<file path="src/rtl/serial_adder_pkg.sv">
// Shared constants and FSM state encoding for the bit-serial add/subtract unit.
package serial_adder_pkg;

    localparam int SA_DEFAULT_WIDTH = 32;

    typedef enum logic [1:0] {
        SA_IDLE = 2'b00,
        SA_RUN  = 2'b01,
        SA_DONE = 2'b10
    } sa_state_e;

endpackage

</file>
<file path="src/rtl/serial_adder_full_adder.sv">
// Single-bit full-adder cell: the only arithmetic element of the serial datapath.
module serial_adder_full_adder (
    input  logic a,
    input  logic b,
    input  logic ci,
    output logic s,
    output logic co
);

    assign s  = a ^ b ^ ci;
    assign co = (a & b) | (ci & (a ^ b));

endmodule

</file>
<file path="src/rtl/serial_adder.sv">
// Bit-serial add/subtract engine: one full-adder cell, LSB-first, DATA_WIDTH cycles per op.
// Define SERIAL_ADDER_OVERFLOW_EN to add the registered signed-overflow output V.
module serial_adder
    import serial_adder_pkg::*;
#(
    parameter int DATA_WIDTH = SA_DEFAULT_WIDTH
) (
    input  logic                  CLK,
    input  logic                  RST,
    input  logic                  START,
    input  logic                  SnA,
    input  logic [DATA_WIDTH-1:0] A,
    input  logic [DATA_WIDTH-1:0] B,
    output logic                  BUSY,
    output logic                  DONE,
    output logic [DATA_WIDTH-1:0] Y,
    output logic                  CO
`ifdef SERIAL_ADDER_OVERFLOW_EN
    ,
    output logic                  V
`endif
);

    localparam int CNT_W = $clog2(DATA_WIDTH) + 1;

    sa_state_e             state_q, state_d;
    logic [CNT_W-1:0]      cnt_q, cnt_d;
    logic [DATA_WIDTH-1:0] a_sh_q, a_sh_d;
    logic [DATA_WIDTH-1:0] b_sh_q, b_sh_d;
    logic [DATA_WIDTH-1:0] r_sh_q, r_sh_d;
    logic                  carry_q, carry_d;
    logic [DATA_WIDTH-1:0] y_q, y_d;
    logic                  co_q, co_d;
`ifdef SERIAL_ADDER_OVERFLOW_EN
    logic                  v_q, v_d;
`endif

    logic fa_s, fa_co;
    logic launch;
    logic last_bit;

    serial_adder_full_adder u_full_adder (
        .a  (a_sh_q[0]),
        .b  (b_sh_q[0]),
        .ci (carry_q),
        .s  (fa_s),
        .co (fa_co)
    );

    assign launch   = START && (state_q == SA_IDLE || state_q == SA_DONE);
    assign last_bit = (cnt_q == CNT_W'(DATA_WIDTH - 1));

    always_comb begin
        state_d = state_q;
        cnt_d   = cnt_q;
        a_sh_d  = a_sh_q;
        b_sh_d  = b_sh_q;
        r_sh_d  = r_sh_q;
        carry_d = carry_q;
        y_d     = y_q;
        co_d    = co_q;
`ifdef SERIAL_ADDER_OVERFLOW_EN
        v_d     = v_q;
`endif

        case (state_q)
            SA_IDLE: if (launch) state_d = SA_RUN;
            SA_RUN: begin
                // The sum bit enters at the MSB so the result lands LSB-aligned after DATA_WIDTH shifts.
                r_sh_d  = DATA_WIDTH'({fa_s, r_sh_q} >> 1);
                a_sh_d  = a_sh_q >> 1;
                b_sh_d  = b_sh_q >> 1;
                carry_d = fa_co;
                cnt_d   = cnt_q + CNT_W'(1);
                if (last_bit) begin
                    y_d     = DATA_WIDTH'({fa_s, r_sh_q} >> 1);
                    co_d    = fa_co;
`ifdef SERIAL_ADDER_OVERFLOW_EN
                    v_d     = carry_q ^ fa_co;
`endif
                    state_d = SA_DONE;
                end
            end
            SA_DONE: state_d = launch ? SA_RUN : SA_IDLE;
            default: state_d = SA_IDLE;
        endcase

        // Subtraction is A + ~B + 1: invert B and seed the carry with SnA.
        if (launch) begin
            a_sh_d  = A;
            b_sh_d  = SnA ? ~B : B;
            carry_d = SnA;
            cnt_d   = '0;
        end
    end

    always_ff @(posedge CLK or negedge RST) begin
        if (!RST) begin
            state_q <= SA_IDLE;
            cnt_q   <= '0;
            a_sh_q  <= '0;
            b_sh_q  <= '0;
            r_sh_q  <= '0;
            carry_q <= 1'b0;
            y_q     <= '0;
            co_q    <= 1'b0;
`ifdef SERIAL_ADDER_OVERFLOW_EN
            v_q     <= 1'b0;
`endif
        end else begin
            state_q <= state_d;
            cnt_q   <= cnt_d;
            a_sh_q  <= a_sh_d;
            b_sh_q  <= b_sh_d;
            r_sh_q  <= r_sh_d;
            carry_q <= carry_d;
            y_q     <= y_d;
            co_q    <= co_d;
`ifdef SERIAL_ADDER_OVERFLOW_EN
            v_q     <= v_d;
`endif
        end
    end

    assign BUSY = (state_q == SA_RUN);
    assign DONE = (state_q == SA_DONE);
    assign Y    = y_q;
    assign CO   = co_q;
`ifdef SERIAL_ADDER_OVERFLOW_EN
    assign V    = v_q;
`endif

endmodule

</file>
<file path="config.mk">
export PLATFORM = ihp-sg13g2
export DESIGN_NAME = serial_adder
export DESIGN_NICKNAME = d
export VERILOG_FILES = /design/src/rtl/serial_adder_pkg.sv /design/src/rtl/serial_adder_full_adder.sv /design/src/rtl/serial_adder.sv
export SDC_FILE = /design/constraint.sdc
export NUM_CORES = 1
export LEC_CHECK = 0
export ABC_AREA = 0
export BUFFER_PORTS_ARGS = -buffer_cell sg13g2_buf_4
export CAP_MARGIN = 30
export CORE_MARGIN = 20
export CORE_UTILIZATION = 37
export DETAILED_ROUTE_END_ITERATION = 7
export SLEW_MARGIN = 40
export SYNTH_ARGS = -nofsm -noshare
export SYNTH_HDL_FRONTEND = slang
export SYNTH_SLANG_ARGS = --single-unit
</file>
<file path="constraint.sdc">
create_clock -name CLK -period 1.6 [get_ports CLK]
set_clock_uncertainty 0.1 [all_clocks]
set_input_delay 0.16 -clock CLK [delete_from_list [all_inputs] [get_ports CLK]]
set_output_delay 0.16 -clock CLK [all_outputs]
set_load 0.005 [all_outputs]
</file>
==> results of run 1 <==
## worst register-to-register path, stage by stage (launching register included)
cell and delay (ns):
dfrbpq_1 0.20, nand2b_1 0.14, inv_1 0.17, nand2_2 0.21
buf_1 0.23, mux2_1 0.17
## report_power, final
part	internal, mW	switching, mW
registers	6.67	0.560
clock network	2.97	1.20
logic	1.92	0.995
total	11.6	2.75
## registers in the layout, indices dropped and copies added (netlist names)
| name | cells |
|---|---|
| Y | 32 |
| a_sh_q | 32 |
| b_sh_q | 32 |
| r_sh_q | 31 |
| cnt_q | 6 |
| state_q | 2 |
| CO | 1 |
| carry_q | 1 |
## kinds of logic (layout without fill, tap and decap cells)
family / count (synthesis) / count (layout) / synth area share (%)
compound gates: 40 / 40 / 3.206
buf+inv: 35 / 302 / 3.988
mux: 151 / 151 / 24.09
xor+xnor: 39 / 39 / 4.977
simple gates: 68 / 68 / 4.738
flops: 137 / 137 / 59.00
## stage by stage
step | hold WS [ns] | cells
final | 0.008743 | 737
after global routing | 0.01311 | 737
after detailed placement | 0.1843 | 612
after CTS | 0.01771 | 737
after global placement | 0.1878 | 612
after floorplan | 0.1570 | 470
## cell usage after synthesis
cell | instances | area [sq um]
a21oi_1 | 5 | 45.36
dfrbpq_1 | 137 | 6711
a22oi_1 | 1 | 10.85
inv_1 | 1 | 5.443
mux2_1 | 151 | 2740
buf_8 | 2 | 47.17
buf_1 | 10 | 72.58
nand2_1 | 37 | 268.5
xnor2_1 | 36 | 522.5
nand2_2 | 1 | 10.89
nand2b_1 | 4 | 36.29
nand3_1 | 3 | 27.22
buf_2 | 14 | 127.0
xor2_1 | 3 | 43.55
or2_1 | 1 | 9.072
buf_4 | 4 | 58.06
inv_2 | 1 | 7.258
nor3_2 | 1 | 16.33
o21ai_1 | 34 | 308.4
buf_16 | 3 | 136.1
nor3_1 | 6 | 54.43
nor2_1 | 12 | 87.09
nor2b_1 | 2 | 18.14
nand4_1 | 1 | 10.89
## layer usage
layer   share of wire (%)  up-vias  track usage [%]  wire length, um
Metal1                  -     2277                -                -
Metal2                 56     1767            14.38            10830
Metal3                 44       20            8.988             8448
Metal4               0.74        0          0.09623              144
Metal5                  0        -                0                0
## worst min-delay path by stage
stage / to / startpoint
global placement: b_sh_q[31] / b_sh_q[31]
floorplan: CO / RST
global route: b_sh_q[11] / RST
detailed placement: b_sh_q[31] / b_sh_q[31]
finish: b_sh_q[11] / RST
CTS: b_sh_q[11] / RST
## timing repair
action / CTS / global route
hold buffers: 67 / 0
endpoints found under the hold margin: 64 / 0
resized for setup: 0 / 1
setup buffers: 0 / 0
endpoints found under the setup margin: 0 / 1
## area by class of cell
class                   instances  area [sq um]  share of cell area, %
flip-flops and latches        137          6711                  42.90
multi-input cells             298          4209                  26.90
repair buffers                242          3159                  20.19
clock buffers                  49          1504                  9.614
clock inverters                 9         48.99                 0.3131
inverters                       2         12.70                0.08118
## placed cells by master, fill, tap and decap left out
| master | n |
|---|---|
| nor3_1 | 6 |
| buf_8 | 34 |
| buf_2 | 9 |
| or2_1 | 1 |
| nand2_2 | 1 |
| a21oi_1 | 5 |
| nor2b_1 | 2 |
| xnor2_1 | 36 |
| a22oi_1 | 1 |
| dfrbpq_1 | 137 |
| dlygate4sd3_1 | 67 |
| buf_16 | 16 |
| nand2b_1 | 4 |
| mux2_1 | 151 |
| buf_1 | 60 |
| nand2_1 | 37 |
| inv_1 | 10 |
| nor2_1 | 12 |
| xor2_1 | 3 |
| inv_2 | 1 |
| nand3_1 | 3 |
| nor3_2 | 1 |
| buf_4 | 105 |
| o21ai_1 | 34 |
| nand4_1 | 1 |
==> flow_metrics.tcl, run 1 <==
set metrics [dict create \
    slew_headroom_pct 90.37 \
    placedInstanceArea_sq_um 13000 \
    area_growth_pct 37.55 \
    grt_start_max_net_pins 17 \
    yosysSeqAreaShare_pct 59.00 \
    ys_types 24 \
    timing.final.crit_share_pct 90.33 \
    routed_wl_um 19420 \
    netlist_area_sq_um 11370 \
    crit_family "buffers and inverters" \
    fin_util_pct 52.64 \
    synth_nets 538 \
    avgSynthCellArea_sq_um 24.20 \
    grt_pass1_vias 4663 \
    overflow 0 \
    antenna_found_initial 0 \
    status "finished, violations left" \
    setup_viol 0 \
    cp-endpoint "BUSY" \
    violations "max-fanout violations" \
    cts_tree "done" \
    crit_start "state_q[0]" \
    slew_viol_final 0 \
    boundaryPins 103 \
    worstSetupPathType "flop to primary output" \
    clock-root-buffer "buf_8" \
    wire_per_inst_um 26.35 \
    cp.arrival_ns 1.19 \
    die_x_um 215.3 \
    hold_class "primary input to asynchronous set/reset pin" \
    yosysWarnings 1 \
    portBuffers 102 \
    cp_slowest_cell "dfrbpq_1" \
    reg2reg_slack_ns 0.26 \
    ant_nets 0 \
    tap_cells 0 \
    power_density_nw_per_um2 915.1 \
    p_total_mw 14.32 \
    path_max_fanout 8 \
    crit_buf_inv 3 \
    synth-seq-cells 137 \
    core-area_sq_um 29720 \
    max_freq_mhz 691.9 \
    synthCells 470 \
    cts_max_path_buffers 3 \
    rsz0062_at_grt "false" \
    ir_drop_uv 18590 \
    hold_violations 0 \
    post_route_cells_drive_above_1_share_pct 22.66 \
    r2r_start "state_q[0]" \
    cp.depth 4 \
    fp.dieH_um 215.3 \
    setup_slack_ns 0.1547 \
    cp-end-kind "primary output" \
    die_area_sq_um 46370 \
    dpl.hpwl_um 14250 \
    drv_fanout 1 \
    grt_pass1_wl_um 30370 \
    numCtsBuffers 49 \
    cp_slowest_stage_delay_ns 0.20 \
    track_usage_pct 5.718 \
    cts.clk_slew.worst_paths_ns 0.02 \
    floorplan.initialDensity_pct 38.27 \
    vias 4064 \
    final.min_clock_period_ns 1.445 \
    row_count 45 \
    drt_iter0_markers 199 \
    maxCapViolations 0 \
    reg2reg_depth 5 \
    postLayoutCellArea_sq_um 15650 \
    clk_latency_ns 0.37 \
    leakage_nw 1037 \
    nFillCells 1524 \
    cts_sinks 137 \
    path_cells "nand2b_1, inv_1, buf_2, buf_4" \
    finalNetCount 798 \
    via_per_inst 5.514 \
    r2r-end "Y[22]" \
    gp_congestion 0.5203 \
    firstDrtPassIters 4 \
    required_ns 1.34 \
    cts_max_level 5 \
    drcViolationCount 0 \
    worst_pin_slew_ns 0.2414 \
    pre_cts_slack_ns 0.2460 \
    crit_path_start_kind "flop" \
    setup_tns_ns 0 \
    antenna_cells 0 \
]
(Power assumes the default switching activity.)
==> run 2, diff against run 1 <==
- GPL_TIMING_DRIVEN: unset -> 0
==> flow_metrics.tcl, run 2 (synthesis gave the netlist of run 1 again) <==
set metrics [dict create \
    gp_congestion 0.5183 \
    layout_common_cells "151 x mux2_1, 137 x dfrbpq_1, 105 x buf_4, 67 x dlygate4sd3_1, 57 x buf_1" \
    cts_tree "done" \
    cp_slowest_cell "dfrbpq_1" \
    internal_power_mw 11.64 \
    final_cells 749 \
    cts_max_level 5 \
    route.metal3.wl_um 9497 \
    antenna_cells 0 \
    clkPwrFrac_pct 29.1 \
    cp_slowest_stage_delay_ns 0.20 \
    clock-root-buffer "buf_8" \
    slew_headroom_pct 89.97 \
    fin_util_pct 53.44 \
    die_area_sq_um 46370 \
    r2r_start "state_q[0]" \
    drt_iter0_markers 138 \
    cts_sinks 137 \
    dpl.hpwl_um 15690 \
    required_ns 1.75 \
    die_x_um 215.3 \
    setup_viol 0 \
    row_count 45 \
    wl_metal4_um 80 \
    firstDrtPassIters 4 \
    finalNetCount 810 \
    grt_pass1_wl_um 33570 \
    crit_family "buffers and inverters" \
    power_frac_seq_pct 49.8 \
    floorplan.initialDensity_pct 38.27 \
    placedInstanceArea_sq_um 13230 \
    power_density_nw_per_um2 914.1 \
    grt_pass1_vias 4838 \
    max_freq_mhz 684.6 \
    track_usage_pct 6.434 \
    portBuffers 101 \
    status "finished, violations left" \
    boundaryPins 103 \
    ant_nets 0 \
    postLayoutCellArea_sq_um 15880 \
    area_growth_pct 39.64 \
    p_comb_share_pct 21.2 \
    hold_class "primary input to flop" \
    switchingPower_mw 2.882 \
    vias 4235 \
    final_common_cell "mux2_1" \
    wl_metal2_um 12080 \
    ir_drop_uv 8529 \
    crit_start "state_q[0]" \
    cp_common_cell "buf_2" \
    crit_path_start_kind "flop" \
    hold_violations 0 \
    final.min_clock_period_ns 1.461 \
    timing.final.crit_share_pct 91.30 \
    via_per_inst 5.654 \
    clk_latency_ns 0.37 \
    core-area_sq_um 29720 \
    post_route_cells_drive_above_1_share_pct 24.30 \
    dp_cells 624 \
    worstSetupPathType "flop to flop" \
    rsz0062_at_grt "false" \
    fp.dieH_um 215.3 \
    hold_path.startpoint "START" \
    antenna_found_initial 0 \
    cp.arrival_ns 1.61 \
    drv_fanout 1 \
    maxCapViolations 0 \
    path_max_fanout 8 \
    tap_cells 0 \
    cp-end-kind "flop" \
    wire_per_inst_um 28.92 \
    overflow 0 \
    p_sw_share_pct 19.85 \
    crit_buf_inv 5 \
    cts_max_path_buffers 3 \
    drcViolationCount 0 \
    grt_start_max_net_pins 17 \
    slew_viol_final 0 \
    post_cts.repair.setup_buffers 0 \
    numCtsBuffers 49 \
    routed_wl_um 21660 \
    path_cells "nand2b_1, buf_2, buf_4, buf_1, buf_2, buf_2, mux2_1" \
    cts.clk_slew.worst_paths_ns 0.02 \
    leakage_nw 1023 \
    nFillCells 1520 \
    worst_pin_slew_ns 0.2516 \
    violations "max-fanout violations" \
]
## run 2: changes by cell type in the layout (fill, tap and decap cells not counted)
cell    before  now
buf_8       34   35
buf_16      16   19
buf_1       60   57
buf_2        9   20
## run 2: worst min-delay path: cells and delay by family
family	cells	cell delay, ns
buf+inv	2	0.14
compound gates	1	0.04
simple gates	1	0.07
## run 2: what timing repair did
action,in CTS,in global routing
endpoints found under the hold margin,64,0
setup endpoints to repair,26,38
hold buffers,67,0
pin swaps,0,0
gates resized for setup,2,4
## run 2: power by group through the flow
| stage | registers [mW] | clock network, mW | logic [mW] |
|---|---|---|---|
| finish | 7.23 | 4.22 | 3.07 |
| global route | 7.36 | 4.43 | 3.37 |
| CTS | 7.25 | 4.27 | 3.10 |
| detailed placement | 7.27 | 0 | 2.94 |
| global placement | 7.22 | 0 | 2.80 |
| floorplan | 7.07 | 0 | 2.10 |
## run 2: through the flow
stage | power (mW) | TNS [ns] | setup WS [ns] | hold WS, ns
6_report | 14.52 | 0 | 0.1393 | 0.009650
5_1_grt | 15.15 | 0 | 0.03852 | 0.01090
4_1_cts | 14.63 | 0 | 0.02831 | 0.005461
3_5_place_dp | 10.21 | -0.3615 | -0.02483 | 0.1806
3_3_place_gp | 10.02 | 0 | 0.1919 | 0.1803
2_1_floorplan | 9.167 | 0 | 0.5748 | 0.1570
## run 2: layout make-up
class	instances	area [sq um]	area share, %
clock buffer	49	1504	9.470
clock inverter	9	48.99	0.3084
buffer	33	440.9	2.776
inverter	2	12.70	0.07996
multi-input combinational	298	4209	26.50
timing repair buffer	221	2956	18.61
sequential	137	6711	42.25
## run 2: final timing paths
check / end / cells past startpoint / slack [ns]
max: r_sh_q[28] / 7 / 0.14
min reg2reg: b_sh_q[31] / 2 / 0.19
max reg2reg: r_sh_q[28] / 7 / 0.14
min in group asynchronous: r_sh_q[26] / 2 / 0.10
min: cnt_q[5] / 4 / 0.01
max in group asynchronous: b_sh_q[1] / 5 / 0.55
## run 2: per-layer routing
metal / GRT usage (%) / vias to the layer above / share of wire, %
Metal5: 0 / - / 0
Metal4: 0 / 0 / 0.37
Metal3: 10.05 / 23 / 44
Metal2: 16.37 / 1921 / 56
Metal1: - / 2291 / -
==> run 3, diff against run 2 <==
- RECOVER_POWER: unset -> 25
==> flow_metrics.tcl, run 3 (synthesis gave the netlist of run 1 again) <==
set metrics [dict create \
    die_x_um 215.3 \
    grt_start_max_net_pins 17 \
    dpl.hpwl_um 15690 \
    finalNetCount 810 \
    grt_pass1_vias 4838 \
    placedInstanceArea_sq_um 13230 \
    die_area_sq_um 46370 \
    hold_class "primary input to flop" \
    fp.dieH_um 215.3 \
    grt_util_metal2_pct 16.37 \
    cp-end-kind "flop" \
    p_total_mw 14.52 \
    drcViolationCount 0 \
    cts_max_path_buffers 3 \
    maxCapViolations 0 \
    crit_path_start_kind "flop" \
    slew_headroom_pct 89.97 \
    area_growth_pct 39.58 \
    setup_viol 0 \
    postLayoutCellArea_sq_um 15880 \
    cts_sinks 137 \
    timing.final.crit_share_pct 91.30 \
    hold_violations 0 \
    grt_pass1_wl_um 33570 \
    firstDrtPassIters 4 \
    final_common_cell "mux2_1" \
    antenna_found_initial 0 \
    status "finished, violations left" \
    layout_common_cells "151 x mux2_1, 137 x dfrbpq_1, 104 x buf_4, 67 x dlygate4sd3_1, 58 x buf_1" \
    wire_per_inst_um 28.91 \
    worst_pin_slew_ns 0.2516 \
    numCtsBuffers 49 \
    max_freq_mhz 684.6 \
    worst_hold_slack_ns 0.009650 \
    core-area_sq_um 29720 \
    tap_cells 0 \
    cts_tree "done" \
    floorplan.initialDensity_pct 38.27 \
    ir_drop_uv 8529 \
    antenna_cells 0 \
    clock-root-buffer "buf_8" \
    drt_iter0_markers 137 \
    required_ns 1.75 \
    violations "max-fanout violations" \
    overflow 0 \
    via_per_inst 5.657 \
    fin_util_pct 53.42 \
    worstSetupPathType "flop to flop" \
    clk_latency_ns 0.37 \
    grt_busiest_layer "Metal2" \
    leakage_nw 1023 \
    post_route_cells_drive_above_1_share_pct 24.17 \
    portBuffers 101 \
    rsz0062_at_grt "false" \
    cp.arrival_ns 1.61 \
    boundaryPins 103 \
    path_max_fanout 8 \
    final.min_clock_period_ns 1.461 \
    metal4_usage_pct 0 \
    power_density_nw_per_um2 914.5 \
    grt_util_metal3_pct 10.05 \
    track_usage_pct 6.434 \
    row_count 45 \
    cts_max_level 5 \
    cts.clk_slew.worst_paths_ns 0.02 \
    drv_fanout 1 \
    ant_nets 0 \
    vias 4237 \
    gp_congestion 0.5183 \
    routed_wl_um 21660 \
    post_cts.repair.setup_buffers 0 \
    slew_viol_final 0 \
]
## run 3: changes by cell type in the layout (fill, tap and decap cells not counted)
cell | before | now
buf_1 | 57 | 58
buf_4 | 105 | 104
## run 3: stage by stage
step | setup WS [ns] | TNS [ns] | instances
2_1_floorplan | 0.5748 | 0 | 470
3_5_place_dp | -0.02483 | -0.3615 | 624
5_1_grt | 0.03852 | 0 | 749
3_3_place_gp | 0.1919 | 0 | 571
4_1_cts | 0.02831 | 0 | 749
6_report | 0.1393 | 0 | 749
## run 3: layer usage
metal | part of all wire [%] | vias to the layer above | wire length, um
Metal2 | 56 | 1923 | 12080
Metal4 | 0.37 | 0 | 80
Metal5 | 0 | - | 0
Metal3 | 44 | 23 | 9495
Metal1 | - | 2291 | -
## run 3: path summary, 6_finish.rpt
check | from | endpoint | slack [ns] | cells past startpoint
worst max-delay path | state_q[0] | r_sh_q[28] | 0.14 | 7
worst min-delay path | START | cnt_q[5] | 0.01 | 4
worst max register to register | state_q[0] | r_sh_q[28] | 0.14 | 7
worst min register to register | b_sh_q[31] | b_sh_q[31] | 0.19 | 2
max in group asynchronous | RST | b_sh_q[1] | 0.52 | 5
min in group asynchronous | RST | r_sh_q[26] | 0.13 | 2
## run 3: where the power goes
group          internal (mW)  total (mW)  switching (mW)
registers               6.67        7.23           0.562
logic                   1.99        3.07            1.08
clock network           2.98        4.22            1.24
total                   11.6        14.5            2.88
## run 3: layout make-up
class | count | area (sq um)
buffer | 33 | 440.9
clock buffer | 49 | 1504
clock inverter | 9 | 48.99
fill | 1521 | 13840
inverter | 2 | 12.70
multi-input combinational | 298 | 4209
sequential | 137 | 6711
timing repair buffer | 221 | 2948
## run 3: repair_timing
action | CTS | global route
gates cloned | 0 | 0
pin swaps | 0 | 0
hold buffers | 67 | 0
setup endpoints to repair | 26 | 38
gates resized for setup | 2 | 4
endpoints found under the hold margin | 64 | 0
## run 3: worst max-delay path, cell delays in order (launching register included)
cell	delay, ns
dfrbpq_1	0.20
nand2b_1	0.05
buf_2	0.13
buf_4	0.13
buf_1	0.20
buf_2	0.16
buf_2	0.18
mux2_1	0.19
